`src/rtl/arith_addsub_pipe_if.sv`:
```
// Operand/result bus of the pipelined add/subtract unit.
// The master side presents operands and consumes results.
// The slave side is the arithmetic unit itself.
interface arith_addsub_pipe_if #(
  parameter int WIDTH = 18
);

  // Operand side
  logic             in_valid;
  logic             in_ready;
  logic [WIDTH-1:0] op1;
  logic [WIDTH-1:0] op2;
  logic [1:0]       op;
  logic             cin;

  // Result side
  logic             out_valid;
  logic             out_ready;
  logic [WIDTH-1:0] result;
  logic             flag_c;
  logic             flag_v;
  logic             flag_z;
  logic             flag_n;

  modport master (
    output in_valid, op1, op2, op, cin, out_ready,
    input  in_ready, out_valid, result, flag_c, flag_v, flag_z, flag_n
  );

  modport slave (
    input  in_valid, op1, op2, op, cin, out_ready,
    output in_ready, out_valid, result, flag_c, flag_v, flag_z, flag_n
  );

endinterface

```
`src/rtl/arith_addsub_pipe.sv`:
```
// Two-stage pipelined add/subtract unit with carry-in, status flags,
// optional signed saturation and valid/ready flow control.
// The carry chain is split at LO_W: the low half is summed in stage 1,
// the high half, overflow, saturation and flags in stage 2.
// Opcodes: 00 ADD a+b, 01 SUB a-b, 10 ADC a+b+cin, 11 SBC a+~b+cin.
module arith_addsub_pipe #(
  parameter int WIDTH    = 18,
  parameter bit SATURATE = 1'b0
) (
  input  logic                 clk,
  input  logic                 reset,
  arith_addsub_pipe_if.slave   bus
);

  localparam int LO_W = WIDTH / 2;
  localparam int HI_W = WIDTH - LO_W;

  // Largest positive or most negative value, chosen by the sign of operand A.
  function automatic logic [WIDTH-1:0] sat_value(input logic neg);
    logic [WIDTH-1:0] v;
    if (neg) begin
      v = {1'b1, {(WIDTH-1){1'b0}}};
    end else begin
      v = {1'b0, {(WIDTH-1){1'b1}}};
    end
    return v;
  endfunction

  // Signed overflow: operands share a sign and the raw sum does not.
  function automatic logic overflow(input logic a_msb, input logic b_msb,
                                    input logic r_msb);
    return (a_msb == b_msb) && (r_msb != a_msb);
  endfunction

  // ---------------------------------------------------------------------
  // Handshake
  // ---------------------------------------------------------------------
  logic adv_s;
  logic out_valid_r;

  // The whole pipeline steps when the output slot is empty or being drained.
  assign adv_s = !out_valid_r || bus.out_ready;

  // ---------------------------------------------------------------------
  // Operand preparation and low-half sum
  // ---------------------------------------------------------------------
  logic [WIDTH-1:0] b_prep_s;
  logic             c0_s;
  logic [LO_W-1:0]  lo_s;
  logic             c_lo_s;

  // Invert B for subtracting opcodes and pick the carry into bit 0.
  always_comb begin
    b_prep_s = bus.op2;
    c0_s     = 1'b0;
    if (bus.op[0]) begin
      b_prep_s = ~bus.op2;
    end else begin
      b_prep_s = bus.op2;
    end
    case (bus.op)
      2'b00:   c0_s = 1'b0;
      2'b01:   c0_s = 1'b1;
      2'b10:   c0_s = bus.cin;
      2'b11:   c0_s = bus.cin;
      default: c0_s = 1'b0;
    endcase
  end

  // Low half of the carry chain, finished within stage 1.
  always_comb begin
    {c_lo_s, lo_s} = {1'b0, bus.op1[LO_W-1:0]}
                   + {1'b0, b_prep_s[LO_W-1:0]}
                   + {{LO_W{1'b0}}, c0_s};
  end

  // ---------------------------------------------------------------------
  // Stage 1 registers
  // ---------------------------------------------------------------------
  logic            s1_valid_r;
  logic [LO_W-1:0] s1_lo_r;
  logic            s1_c_lo_r;
  logic [HI_W-1:0] s1_a_hi_r;
  logic [HI_W-1:0] s1_b_hi_r;

  // Capture the low-half sum and the high-half operands on accept.
  always_ff @(posedge clk or posedge reset) begin
    if (reset) begin
      s1_valid_r <= 1'b0;
      s1_lo_r    <= {LO_W{1'b0}};
      s1_c_lo_r  <= 1'b0;
      s1_a_hi_r  <= {HI_W{1'b0}};
      s1_b_hi_r  <= {HI_W{1'b0}};
    end else if (adv_s) begin
      s1_valid_r <= bus.in_valid;
      if (bus.in_valid) begin
        s1_lo_r   <= lo_s;
        s1_c_lo_r <= c_lo_s;
        s1_a_hi_r <= bus.op1[WIDTH-1:LO_W];
        s1_b_hi_r <= b_prep_s[WIDTH-1:LO_W];
      end
    end
  end

  // ---------------------------------------------------------------------
  // Stage 2: high half, overflow, saturation, flags
  // ---------------------------------------------------------------------
  logic [HI_W-1:0]  hi_s;
  logic             c_hi_s;
  logic [WIDTH-1:0] raw_s;
  logic             v_s;
  logic [WIDTH-1:0] res_s;
  logic             z_s;
  logic             n_s;

  // High half of the carry chain, fed by the registered low-half carry.
  always_comb begin
    {c_hi_s, hi_s} = {1'b0, s1_a_hi_r}
                   + {1'b0, s1_b_hi_r}
                   + {{HI_W{1'b0}}, s1_c_lo_r};
  end

  // Assemble the raw sum, detect overflow and clamp when saturating.
  always_comb begin
    raw_s = {hi_s, s1_lo_r};
    v_s   = overflow(s1_a_hi_r[HI_W-1], s1_b_hi_r[HI_W-1], raw_s[WIDTH-1]);
    if (SATURATE && v_s) begin
      res_s = sat_value(s1_a_hi_r[HI_W-1]);
    end else begin
      res_s = raw_s;
    end
  end

  // Zero and negative flags describe the final (possibly clamped) result.
  always_comb begin
    if (res_s == {WIDTH{1'b0}}) begin
      z_s = 1'b1;
    end else begin
      z_s = 1'b0;
    end
    n_s = res_s[WIDTH-1];
  end

  // ---------------------------------------------------------------------
  // Output registers
  // ---------------------------------------------------------------------
  logic [WIDTH-1:0] result_r;
  logic             flag_c_r;
  logic             flag_v_r;
  logic             flag_z_r;
  logic             flag_n_r;

  // Move stage-1 work into the output slot; hold everything while stalled.
  always_ff @(posedge clk or posedge reset) begin
    if (reset) begin
      out_valid_r <= 1'b0;
      result_r    <= {WIDTH{1'b0}};
      flag_c_r    <= 1'b0;
      flag_v_r    <= 1'b0;
      flag_z_r    <= 1'b0;
      flag_n_r    <= 1'b0;
    end else if (adv_s) begin
      out_valid_r <= s1_valid_r;
      if (s1_valid_r) begin
        result_r <= res_s;
        flag_c_r <= c_hi_s;
        flag_v_r <= v_s;
        flag_z_r <= z_s;
        flag_n_r <= n_s;
      end
    end
  end

  assign bus.in_ready  = adv_s;
  assign bus.out_valid = out_valid_r;
  assign bus.result    = result_r;
  assign bus.flag_c    = flag_c_r;
  assign bus.flag_v    = flag_v_r;
  assign bus.flag_z    = flag_z_r;
  assign bus.flag_n    = flag_n_r;

endmodule

```
`src/flat_wrapper.sv`:
```
// flat-port wrapper written by rule: the top's interface ports become plain ports
module arith_addsub_pipe_flat 
#(
  parameter int WIDTH    = 18,
  parameter bit SATURATE = 1'b0
)
  (clk, reset, bus_in_valid, bus_op1, bus_op2, bus_op, bus_cin, bus_out_ready, bus_in_ready, bus_out_valid, bus_result, bus_flag_c, bus_flag_v, bus_flag_z, bus_flag_n);
  arith_addsub_pipe_if #(.WIDTH(WIDTH)) bus_i ();
  input  logic clk;
  input  logic reset;
  input wire logic [$bits(bus_i.in_valid)-1:0] bus_in_valid;
  input wire logic [$bits(bus_i.op1)-1:0] bus_op1;
  input wire logic [$bits(bus_i.op2)-1:0] bus_op2;
  input wire logic [$bits(bus_i.op)-1:0] bus_op;
  input wire logic [$bits(bus_i.cin)-1:0] bus_cin;
  input wire logic [$bits(bus_i.out_ready)-1:0] bus_out_ready;
  output wire logic [$bits(bus_i.in_ready)-1:0] bus_in_ready;
  output wire logic [$bits(bus_i.out_valid)-1:0] bus_out_valid;
  output wire logic [$bits(bus_i.result)-1:0] bus_result;
  output wire logic [$bits(bus_i.flag_c)-1:0] bus_flag_c;
  output wire logic [$bits(bus_i.flag_v)-1:0] bus_flag_v;
  output wire logic [$bits(bus_i.flag_z)-1:0] bus_flag_z;
  output wire logic [$bits(bus_i.flag_n)-1:0] bus_flag_n;
  assign bus_i.in_valid = bus_in_valid;
  assign bus_i.op1 = bus_op1;
  assign bus_i.op2 = bus_op2;
  assign bus_i.op = bus_op;
  assign bus_i.cin = bus_cin;
  assign bus_i.out_ready = bus_out_ready;
  assign bus_in_ready = bus_i.in_ready;
  assign bus_out_valid = bus_i.out_valid;
  assign bus_result = bus_i.result;
  assign bus_flag_c = bus_i.flag_c;
  assign bus_flag_v = bus_i.flag_v;
  assign bus_flag_z = bus_i.flag_z;
  assign bus_flag_n = bus_i.flag_n;
  arith_addsub_pipe #(.WIDTH(WIDTH), .SATURATE(SATURATE)) u_core (.clk(clk), .reset(reset), .bus(bus_i));
endmodule
```
`config.mk`:
```
export PLATFORM = ihp-sg13g2
export DESIGN_NAME = arith_addsub_pipe_flat
export DESIGN_NICKNAME = d
export VERILOG_FILES = /design/src/rtl/arith_addsub_pipe_if.sv /design/src/rtl/arith_addsub_pipe.sv /design/src/flat_wrapper.sv
export SDC_FILE = /design/constraint.sdc
export NUM_CORES = 1
export LEC_CHECK = 0
export ABC_AREA = 1
export BUFFER_PORTS_ARGS = -buffer_cell sg13g2_buf_1
export CAP_MARGIN = 0
export CORE_UTILIZATION = 60
export CTS_BUF_LIST = sg13g2_buf_2 sg13g2_buf_4 sg13g2_buf_8
export CTS_CLUSTER_DIAMETER = 120
export DETAILED_ROUTE_END_ITERATION = 8
export PLACE_DENSITY_LB_ADDON = 0.08
export REMOVE_ABC_BUFFERS = 1
export SETUP_SLACK_MARGIN = 0.3
export SYNTH_ARGS = -nofsm -noshare
export SYNTH_HDL_FRONTEND = slang
export SYNTH_SLANG_ARGS = --single-unit
```
`constraint.sdc`:
```
create_clock -name clk -period 2.4 [get_ports clk]
set_clock_uncertainty 0.15 [all_clocks]
set_input_delay 0.12 -clock clk [delete_from_list [all_inputs] [get_ports clk]]
set_output_delay 0.12 -clock clk [all_outputs]
set_load 0.03 [all_outputs]
```
==> out/qor.yml, run 1 <==
run_status: "completed"
synthDominantAreaCellType: "sg13g2_dfrbpq_1"
clk_transition_reported_paths_ns: 0.05
detail_route.wl_per_cell_um: 21.91
first_drt_pass_iteration_count: 4
critical_path_class: "flip-flop to flip-flop"
worstRegToRegCells: 17
fp-row-count: 23
startpoint_of_the_worst_slack_reg_to_reg_timing_path: "u_core.s1_b_hi_r[0]"
synth.top_cell.area_share_pct: 50.18
rsz0062_at_grt: "false"
hold_path_class: "input port to asynchronous set/reset pin"
cts_tree: "built"
antenna_found_initial: 0
worstSkewPairLatency_ns: 0.23
cpPeakStageDelay_ns: 0.22
growth_of_design_area_from_synthesis_to_finish_pct: 19.42
first_pass_grt_wire_length_mm: 14.23
post_route_cells_drive_above_1_share_pct: 7.481
initial_core_util_pct: 63.12
insertedDiodeCount: 0
report.final.hold_viol_count: 0
endpoint_kind: "flip-flop"
gp_congestion: 0.4837
cts_inserted_buffers: 9
p_per_area_mw_per_mm2: 447.8
worst_path_max_delay_cell: "sg13g2_dfrbpq_1"
number_of_warnings_reported_in_the_yosys_synthesis_log: 1
tritoncts_num_sinks: 51
vias_in_the_first_global_route: 2249
mapped_area_mm2: 0.004979
yosysSeqAreaShare_pct: 50.18
drt_drc_violations_left: 0
synthesis.instances: 294
tap_cells: 0
route.vias.total: 2147
floorplan.core_area_mm2: 0.007887
max_slew_margin_pct: 89.05
max_clock_freq_mhz: 541.8
cap_violations: 0
synth_cell_type_count: 23
master_cell_of_the_clock_root_buffer: "sg13g2_buf_4"
post_cts.repair.setup_buffers: 0
place.detailed.hpwl_mm: 6.971
grt_max_degree: 9
worst-path-max-fanout: 3
io-pin-count: 67
die_width_um: 126.1
vdd.ir_drop.worst_uv: 3319
route.antenna.remaining_nets: 0
grt_resource_usage_total_pct: 8.030
detail_route.vias_per_cell: 5.354
finalCoreUtilization_pct: 75.39
timing.critical_path.cells: "xor2_1 > nand2_1 > o21ai_1 > nand2_1 > o21ai_1 > nand2_2 > o21ai_1 > nand2_2 > nand3_1 > nand3_1 > nand3_1 > nand3_1 > nand2_2 > nand2_2 > nand2_2 > nand2_2 > nand2_1"
post_synth_main_area_contributors: "sg13g2_dfrbpq_1 (50%), sg13g2_nand2_1 (7.4%), sg13g2_mux2_1 (7.3%)"
static-leakage-power_nw: 155.8
worst_ep_arrival_time_ns: 1.81
fp.dieArea_mm2: 0.01590
reg2reg_to: "u_core.bus.flag_z"
layout.nets: 441
worstPathRequired_ns: 2.36
cts-root-to-sink-buffers: 2
crit_top_cell: "sg13g2_nand2_2"
synth_seq_cells: 51
synthesis.area_per_instance_um2: 16.93
n_fill_cell: 367
iteration_0_drc_markers: 95
worstSetupStartpointType: "flip-flop"
tightestPinTransition_ns: 0.2746
timing.final.max_slew_violations: 0
timing.reg2reg.setup_slack_ns: 0.55
max_fanout_violation_count: 0
grt_remaining_overflow: 0
layout_worst_path_cycle_share_pct: 76.90
tns_ns: 0
finalSetupViolations: 0
h_tree_depth: 3
finalCriticalPeriod_ns: 1.846
drt_wl_total_mm: 8.787
synth_flop_cell: "sg13g2_dfrbpq_1"
die_height_um: 126.1
io_buffers: 66
## worst max-delay path, delay by kind of cell, from the launching register on
family                    cells  cell delay [ns]
DFF                           1             0.22
AOI/OAI and AO/OA             3             0.23
xor gates and xnor gates      1             0.15
and+or+nand+nor              13             0.98
## timing repair
| action | CTS | global route |
|---|---|---|
| resized for setup | 0 | 0 |
| endpoints found under the hold margin | 20 | 0 |
| hold buffers | 19 | 0 |
## synthesized netlist by cell type (2+ instances only)
library cell	count
sg13g2_nand2b_1	3
sg13g2_xnor2_1	22
sg13g2_nand4_1	2
sg13g2_dfrbpq_1	51
sg13g2_nor3_1	2
sg13g2_nor2b_1	3
sg13g2_a21oi_1	14
sg13g2_mux2_1	20
sg13g2_inv_1	21
sg13g2_nand3_1	10
sg13g2_nand2_1	51
sg13g2_nor2_1	22
sg13g2_nand2_2	18
sg13g2_o21ai_1	18
sg13g2_xor2_1	21
sg13g2_buf_1	9
## logic make-up (layout without fill, tap and decap cells)
group / after synthesis / in the layout / share of synthesized area [%]
compound gates: 35 / 35 / 6.596
xor+xnor: 43 / 43 / 12.54
buf+inv: 32 / 139 / 4.665
flops: 51 / 51 / 50.18
mux: 20 / 20 / 7.289
simple gates: 113 / 113 / 18.73
## routing by layer
| layer | vias up | global-route usage [%] | routed length, um |
|---|---|---|---|
| Metal5 | - | 0 | 0 |
| Metal1 | 1194 | - | - |
| Metal3 | 28 | 12.41 | 3723 |
| Metal2 | 925 | 20.41 | 4882 |
| Metal4 | 0 | 0.2993 | 182 |
## power by group
group | internal (mW) | switching, mW | total [mW]
Clock | 0.145 | 0.180 | 0.325
Sequential | 1.48 | 0.102 | 1.58
Combinational | 0.301 | 0.455 | 0.756
## area by class of cell
class                      instances  area [um2]  area share (%)
clock buffer                       9       130.6           2.197
clock inverter                     5       27.22          0.4577
inverter                          22       121.6           2.045
multi-input combinational        211        2248           37.81
sequential                        51        2498           42.02
timing repair buffer             103       919.9           15.47
## state kept, by name (all words and copies together) (netlist names), 9 cells and up
| name | count |
|---|---|
| u_core.bus.result | 18 |
| u_core.s1_b_hi_r | 9 |
| u_core.s1_a_hi_r | 9 |
| u_core.s1_lo_r | 9 |
## how the worst max path moves through the flow
| stage | startpoint | end | slack (ns) | depth (start not counted) |
|---|---|---|---|---|
| after CTS | u_core.s1_b_hi_r[0] | u_core.bus.flag_z | 0.56 | 17 |
| final | u_core.s1_b_hi_r[0] | u_core.bus.flag_z | 0.55 | 17 |
| after global routing | u_core.s1_b_hi_r[0] | u_core.bus.result[17] | 0.34 | 15 |
| after global placement | bus_op[0] | u_core.s1_lo_r[8] | 0.68 | 17 |
| after floorplan | u_core.bus.out_valid | u_core.s1_lo_r[1] | 0.42 | 6 |
| after detailed placement | bus_op[0] | u_core.s1_lo_r[8] | 0.60 | 19 |
## per-stage QoR
step                      total power, mW  std cells  setup slack (ns)  hold slack, ns  cell area (um2)
final                               2.662        401            0.5544         0.03638             5946
after detailed placement            2.340        368            0.5982          0.1443             5478
after CTS                           2.683        401            0.5616         0.02407             5946
after global routing                2.806        401            0.3399         0.01917             5946
after global placement              2.313        368            0.6768          0.1314             5478
after floorplan                     2.113        284            0.4179         0.08414             4868
## cell usage in the layout, fill, tap and decap left out
cell type | netlist | layout
sg13g2_a22oi_1 | 1 | 1
sg13g2_a21oi_1 | 14 | 14
sg13g2_mux2_1 | 20 | 20
sg13g2_nand2_1 | 51 | 51
sg13g2_nand3_1 | 10 | 10
sg13g2_or2_2 | 1 | 1
sg13g2_dlygate4sd3_1 | 0 | 19
sg13g2_buf_4 | 0 | 9
sg13g2_nand2_2 | 18 | 18
sg13g2_nor3_1 | 2 | 2
sg13g2_xnor2_1 | 22 | 22
sg13g2_dfrbpq_1 | 51 | 51
sg13g2_a21oi_2 | 1 | 1
sg13g2_nor4_1 | 1 | 1
sg13g2_nor2b_1 | 3 | 3
sg13g2_a21o_1 | 1 | 1
sg13g2_xor2_1 | 21 | 21
sg13g2_buf_1 | 9 | 84
sg13g2_nand2b_1 | 3 | 3
sg13g2_nand4_1 | 2 | 2
sg13g2_inv_1 | 21 | 26
sg13g2_o21ai_1 | 18 | 18
sg13g2_nor2_1 | 22 | 22
sg13g2_inv_2 | 1 | 1
No activity file was read; power rests on OpenSTA's default activity.
==> run 2: changes to the inputs <==
Settings changed: CORE_UTILIZATION 60 to 56.
Clock period 2.4 ns to 1.9 ns, I/O delays scaled along.
==> out/qor.yml, run 2 (synthesis results as in run 1) <==
layout.cells.non_filler: 421  # +5.0%
static-leakage-power_nw: 186.9  # +20%
layout.nets: 461  # +4.5%
power.switching_uw: 945.5  # +28%
worstSetupStartpointType: "flip-flop"
endpoint_kind: "flip-flop"
worst_path_max_delay_cell: "sg13g2_dfrbpq_1"
die_height_um: 129.3  # +2.5%
floorplan.core_area_mm2: 0.008491  # +7.7%
place.detailed.hpwl_mm: 6.727  # -3.5%
share_seq_of_total_power_pct: 58.6  # -0.8 points
worst-path-max-fanout: 3  # unchanged
timing.final.max_slew_violations: 0  # unchanged
run_status: "completed"
route.antenna.remaining_nets: 0  # unchanged
io_buffers: 66  # unchanged
cap_violations: 0  # unchanged
die_width_um: 129.3  # +2.5%
detailedPlace.worstSlack_ns: 0.1121  # -0.4861 ns
metal4_length_um: 153  # -16%
critical_path_class: "flip-flop to flip-flop"
tns_ns: 0  # unchanged
initial_core_util_pct: 58.63  # -4.5 points
grt_max_degree: 9  # unchanged
worstSkewPairLatency_ns: 0.23  # about the same
tritoncts_num_sinks: 51  # unchanged
cts_tree: "built"
max_slew_margin_pct: 89.84  # +0.79 points
p_int_mw: 2.464  # +28%
cpPeakStageDelay_ns: 0.20  # -0.02 ns
layout_worst_path_cycle_share_pct: 91.55  # +15 points
detail_route.wl_per_cell_um: 20.64  # -5.8%
route.vias.total: 2195  # +2.2%
final_critical_path_setup_slack_ns: 0.1606  # -0.3938 ns
master_cell_of_the_clock_root_buffer: "sg13g2_buf_4"
clock_power_share_pct: 12.0  # -0.2 points
vdd.ir_drop.worst_uv: 5267  # +59%
grt_resource_usage_total_pct: 7.564  # -0.47 points
switching_share_pct: 27.73  # +0.035 points
gp_congestion: 0.4735  # -2.1%
grt_remaining_overflow: 0  # unchanged
worst_ep_arrival_time_ns: 1.71  # -0.10 ns
fp-row-count: 24  # +4.3%
crit_top_cell: "sg13g2_nand2_2"
first_pass_grt_wire_length_mm: 13.91  # -2.3%
largest_register_ff_count: 18  # unchanged
max_fanout_violation_count: 0  # unchanged
hold_path_class: "input port to asynchronous set/reset pin"
vias_in_the_first_global_route: 2316  # +3.0%
clk_transition_reported_paths_ns: 0.05  # about the same
antenna_found_initial: 0  # unchanged
detail_route.vias_per_cell: 5.214  # -2.6%
drt_drc_violations_left: 0  # unchanged
wl_metal3_mm: 3.577  # -3.9%
comb_power_share_pct: 29.4  # +1.0 points
tightestPinTransition_ns: 0.2549  # -0.01975 ns
max_clock_freq_mhz: 574.9  # +6.1%
h_tree_depth: 3  # unchanged
dp_cells: 374  # +1.6%
timing.critical_path.cells: "xor2_1 > nand2_1 > o21ai_1 > nand2_1 > o21ai_1 > nand2_2 > o21ai_1 > nand2_2 > nand3_1 > nand3_1 > nand3_1 > nand3_1 > nand2_2 > nand2_2 > nand2_2 > nand2_2 > nand2_2"
cts_inserted_buffers: 9  # unchanged
drt_wl_total_mm: 8.688  # -1.1%
p_per_area_mw_per_mm2: 557.6  # +25%
io-pin-count: 67  # unchanged
fp.dieArea_mm2: 0.01672  # +5.1%
rsz0062_at_grt: "true"
report.final.hold_viol_count: 0  # unchanged
post_route_cells_drive_above_1_share_pct: 8.314  # +0.83 points
cts-root-to-sink-buffers: 2  # unchanged
power_total_mw: 3.410  # +28%
drt-metal2-wl_mm: 4.957  # +1.5%
worstPathRequired_ns: 1.87  # -0.49 ns
insertedDiodeCount: 0  # unchanged
iteration_0_drc_markers: 108  # +14%
tap_cells: 0  # unchanged
growth_of_design_area_from_synthesis_to_finish_pct: 22.81
layout_commonest_cell: "sg13g2_buf_1"
finalSetupViolations: 0  # unchanged
finalCriticalPeriod_ns: 1.739  # -0.1062 ns
layout.cells.most_common_list: "sg13g2_buf_1 (102), sg13g2_dfrbpq_1 (50), sg13g2_nand2_1 (49)"
first_drt_pass_iteration_count: 4  # unchanged
==> run 2: worst paths after layout <==
path | start | to | slack (ns) | cells past startpoint
worst max-delay path | u_core.s1_a_hi_r[0] | u_core.bus.flag_z | 0.16 | 17
worst min-delay path | reset | u_core.bus.result[7] | 0.02 | 2
worst max register to register | u_core.s1_a_hi_r[0] | u_core.bus.flag_z | 0.16 | 17
worst min register to register | u_core.bus.flag_c | u_core.bus.flag_c | 0.15 | 2
max in group asynchronous | reset | u_core.bus.result[2] | 1.08 | 4
min in group clk | bus_op1[7] | u_core.s1_c_lo_r | 0.02 | 5
==> run 2: critical path, delay by kind of cell, from the launching register on <==
kind	cells	cell delay [ns]
AO/OA/AOI/OAI	3	0.20
AND/OR/NAND/NOR	13	0.97
XOR/XNOR	1	0.12
flip-flops	1	0.20
==> run 2: cell type report <==
type | count | area, um2
fill | 398 | 2377
sequential | 51 | 2500
timing repair buffer | 123 | 1076
inverter | 22 | 121.6
clock inverter | 5 | 27.22
multi-input combinational | 211 | 2259
clock buffer | 9 | 130.6
==> run 2: power groups by stage <==
stage	Clock (mW)	Sequential [mW]	Combinational (mW)
4_1_cts	0.420	2.00	0.989
3_5_place_dp	0	2.02	0.933
5_1_grt	0.454	2.03	1.10
6_report	0.410	2.00	1.00
3_3_place_gp	0	2.01	0.915
2_1_floorplan	0	2.19	0.484
==> run 2: repair_timing <==
action                                  in CTS  in global routing
endpoints found under the hold margin       21                  0
pin swaps                                    5                 10
endpoints found under the setup margin       6                  9
setup buffers                                8                  5
hold buffers                                20                  0
resized for setup                            3                  2
==> run 2: layer usage <==
metal   track usage [%]  part of all wire (%)
Metal3            11.62                    41
Metal4                0                   1.8
Metal2            19.56                    57
Metal5                0                     0
==> run 2: stage by stage <==
stage	hold WS [ns]	util, %	instance area (um2)
CTS	0.01134	71.52	6073
global route	0.02465	72.01	6115
finish	0.01728	72.01	6115
global placement	0.1205	65.02	5521
detailed placement	0.1212	65.02	5521
floorplan	0.05914	-	4868
==> run 3: changes to the inputs <==
Settings changed: SETUP_SLACK_MARGIN 0.3 to 0.2.
==> out/qor.yml, run 3 (synthesis results as in run 1) <==
layout_commonest_cell: "sg13g2_buf_1"
run_status: "completed"
regArea_mm2: 0.002500  # unchanged
worstRegToRegCells: 17  # unchanged
tightestPinTransition_ns: 0.2550  # +0.0001159 ns
first_drt_pass_iteration_count: 4  # unchanged
hold_path_class: "input port to asynchronous set/reset pin"
layout.nets: 460  # -0.22%
p_per_area_mw_per_mm2: 558.1  # about the same
endpoint_kind: "flip-flop"
fp.dieArea_mm2: 0.01672  # unchanged
max_fanout_violation_count: 0  # unchanged
static-leakage-power_nw: 187.1  # +0.11%
growth_of_design_area_from_synthesis_to_finish_pct: 22.63
cts_tree: "built"
rsz0062_at_grt: "true"
setup.worst_path.start: "u_core.s1_a_hi_r[0]"
insertedDiodeCount: 0  # unchanged
post_route_cells_drive_above_1_share_pct: 8.095  # -0.22 points
worstPathRequired_ns: 1.87  # about the same
comb_power_share_pct: 29.4  # about the same
finalCriticalPeriod_ns: 1.741  # +0.001833 ns
grt_remaining_overflow: 0  # unchanged
multiInputGateArea_mm2: 0.002259  # unchanged
worstSkewPairLatency_ns: 0.23  # about the same
max_clock_freq_mhz: 574.3  # -0.11%
route.vias.total: 2190  # -0.23%
master_cell_of_the_clock_root_buffer: "sg13g2_buf_4"
h_tree_depth: 3  # unchanged
power_total_mw: 3.408  # about the same
floorplan.core_area_mm2: 0.008491  # unchanged
first_pass_grt_wire_length_mm: 13.91  # unchanged
worst-path-max-fanout: 3  # unchanged
max_slew_margin_pct: 89.83  # about the same
power.switching_uw: 944.7  # about the same
layout_worst_path_cycle_share_pct: 91.64  # +0.096 points
iteration_0_drc_markers: 115  # +6.5%
worst_ep_arrival_time_ns: 1.71  # about the same
die_height_um: 129.3  # unchanged
drt_drc_violations_left: 0  # unchanged
gp_congestion: 0.4735  # unchanged
cts-root-to-sink-buffers: 2  # unchanged
clock_power_share_pct: 12.0  # about the same
layout.cells.most_common_list: "sg13g2_buf_1 (102), sg13g2_dfrbpq_1 (50), sg13g2_nand2_1 (49)"
detail_route.vias_per_cell: 5.214  # about the same
drt_wl_total_mm: 8.686  # about the same
report.final.hold_viol_count: 0  # unchanged
cts_inserted_buffers: 9  # unchanged
timing.final.max_slew_violations: 0  # unchanged
vias_in_the_first_global_route: 2317  # +0.043%
initial_core_util_pct: 58.63  # unchanged
largest_register_ff_count: 18  # unchanged
grt_max_degree: 9  # unchanged
startpoint_of_the_worst_slack_reg_to_reg_timing_path: "u_core.s1_a_hi_r[0]"
antenna_found_initial: 0  # unchanged
io_buffers: 66  # unchanged
tritoncts_num_sinks: 51  # unchanged
vdd.ir_drop.worst_uv: 5265  # about the same
critical_path_class: "flip-flop to flip-flop"
detail_route.wl_per_cell_um: 20.68  # +0.22%
die_width_um: 129.3  # unchanged
fp-row-count: 24  # unchanged
tns_ns: 0  # unchanged
clk_transition_reported_paths_ns: 0.05  # about the same
place.detailed.hpwl_mm: 6.727  # unchanged
p_int_mw: 2.463  # about the same
tap_cells: 0  # unchanged
share_seq_of_total_power_pct: 58.6  # about the same
worstSetupStartpointType: "flip-flop"
grt_resource_usage_total_pct: 7.564  # unchanged
finalCoreUtilization_pct: 71.90  # -0.11 points
route.antenna.remaining_nets: 0  # unchanged
n_fill_cell: 399  # +0.25%
cap_violations: 0  # unchanged
switching_share_pct: 27.72  # about the same
io-pin-count: 67  # unchanged
finalSetupViolations: 0  # unchanged
## run 3: layout make-up
cell class	instances	share of cell area [%]
Clock buffer	9	2.140
Inverter	22	1.991
Multi-Input combinational cell	211	37.00
Sequential cell	51	40.95
Timing Repair Buffer	122	17.47
Clock inverter	5	0.4458
## run 3: worst max-delay path: stages (launching register included)
cell,delay (ns)
sg13g2_dfrbpq_1,0.20
sg13g2_xor2_1,0.12
sg13g2_nand2_1,0.06
sg13g2_o21ai_1,0.06
sg13g2_nand2_1,0.09
sg13g2_o21ai_1,0.07
sg13g2_nand2_2,0.07
sg13g2_o21ai_1,0.07
sg13g2_nand2_2,0.08
sg13g2_nand3_1,0.07
sg13g2_nand3_1,0.12
sg13g2_nand3_1,0.08
sg13g2_nand3_1,0.15
sg13g2_nand2_2,0.07
sg13g2_nand2_2,0.05
sg13g2_nand2_2,0.05
sg13g2_nand2_2,0.05
sg13g2_nand2_2,0.03
## run 3: power by group through the flow
stage,logic [mW],clock network (mW),registers [mW]
6_report,1.00,0.409,2.00
4_1_cts,0.989,0.420,2.00
2_1_floorplan,0.484,0,2.19
5_1_grt,1.10,0.454,2.03
3_5_place_dp,0.933,0,2.02
3_3_place_gp,0.915,0,2.01
## run 3: path summary, 6_finish.rpt
kind / endpoint / slack, ns
max in group asynchronous: u_core.bus.result[2] / 1.08
setup reg to reg: u_core.bus.flag_z / 0.16
hold reg to reg: u_core.bus.flag_c / 0.15
hold / removal: u_core.bus.result[7] / 0.02
min in group clk: u_core.s1_c_lo_r / 0.02
setup / recovery: u_core.bus.flag_z / 0.16
## run 3: metal layers
| metal | routed length, um | track usage, % | vias to the layer above |
|---|---|---|---|
| Metal4 | 172 | 0 | 0 |
| Metal5 | 0 | 0 | - |
| Metal3 | 3581 | 11.62 | 30 |
| Metal1 | - | - | 1236 |
| Metal2 | 4932 | 19.56 | 924 |
## run 3: metrics by stage
step / instance area [um2] / worst slack (ns) / hold slack [ns] / std cells
after floorplan: 4868 / -0.08210 / 0.05914 / 284
after detailed placement: 5521 / 0.1121 / 0.1212 / 374
after CTS: 6073 / 0.1996 / 0.01134 / 416
after global routing: 6105 / -0.006240 / 0.02465 / 420
final: 6105 / 0.1588 / 0.01636 / 420
after global placement: 5521 / 0.1883 / 0.1205 / 374
## run 3: timing repair
| action | in CTS | in global routing |
|---|---|---|
| setup buffers | 8 | 4 |
| hold endpoints to repair | 21 | 0 |
| pin swaps | 5 | 9 |
| hold buffers | 20 | 0 |
| gates resized for setup | 3 | 1 |
| endpoints found under the setup margin | 5 | 6 |
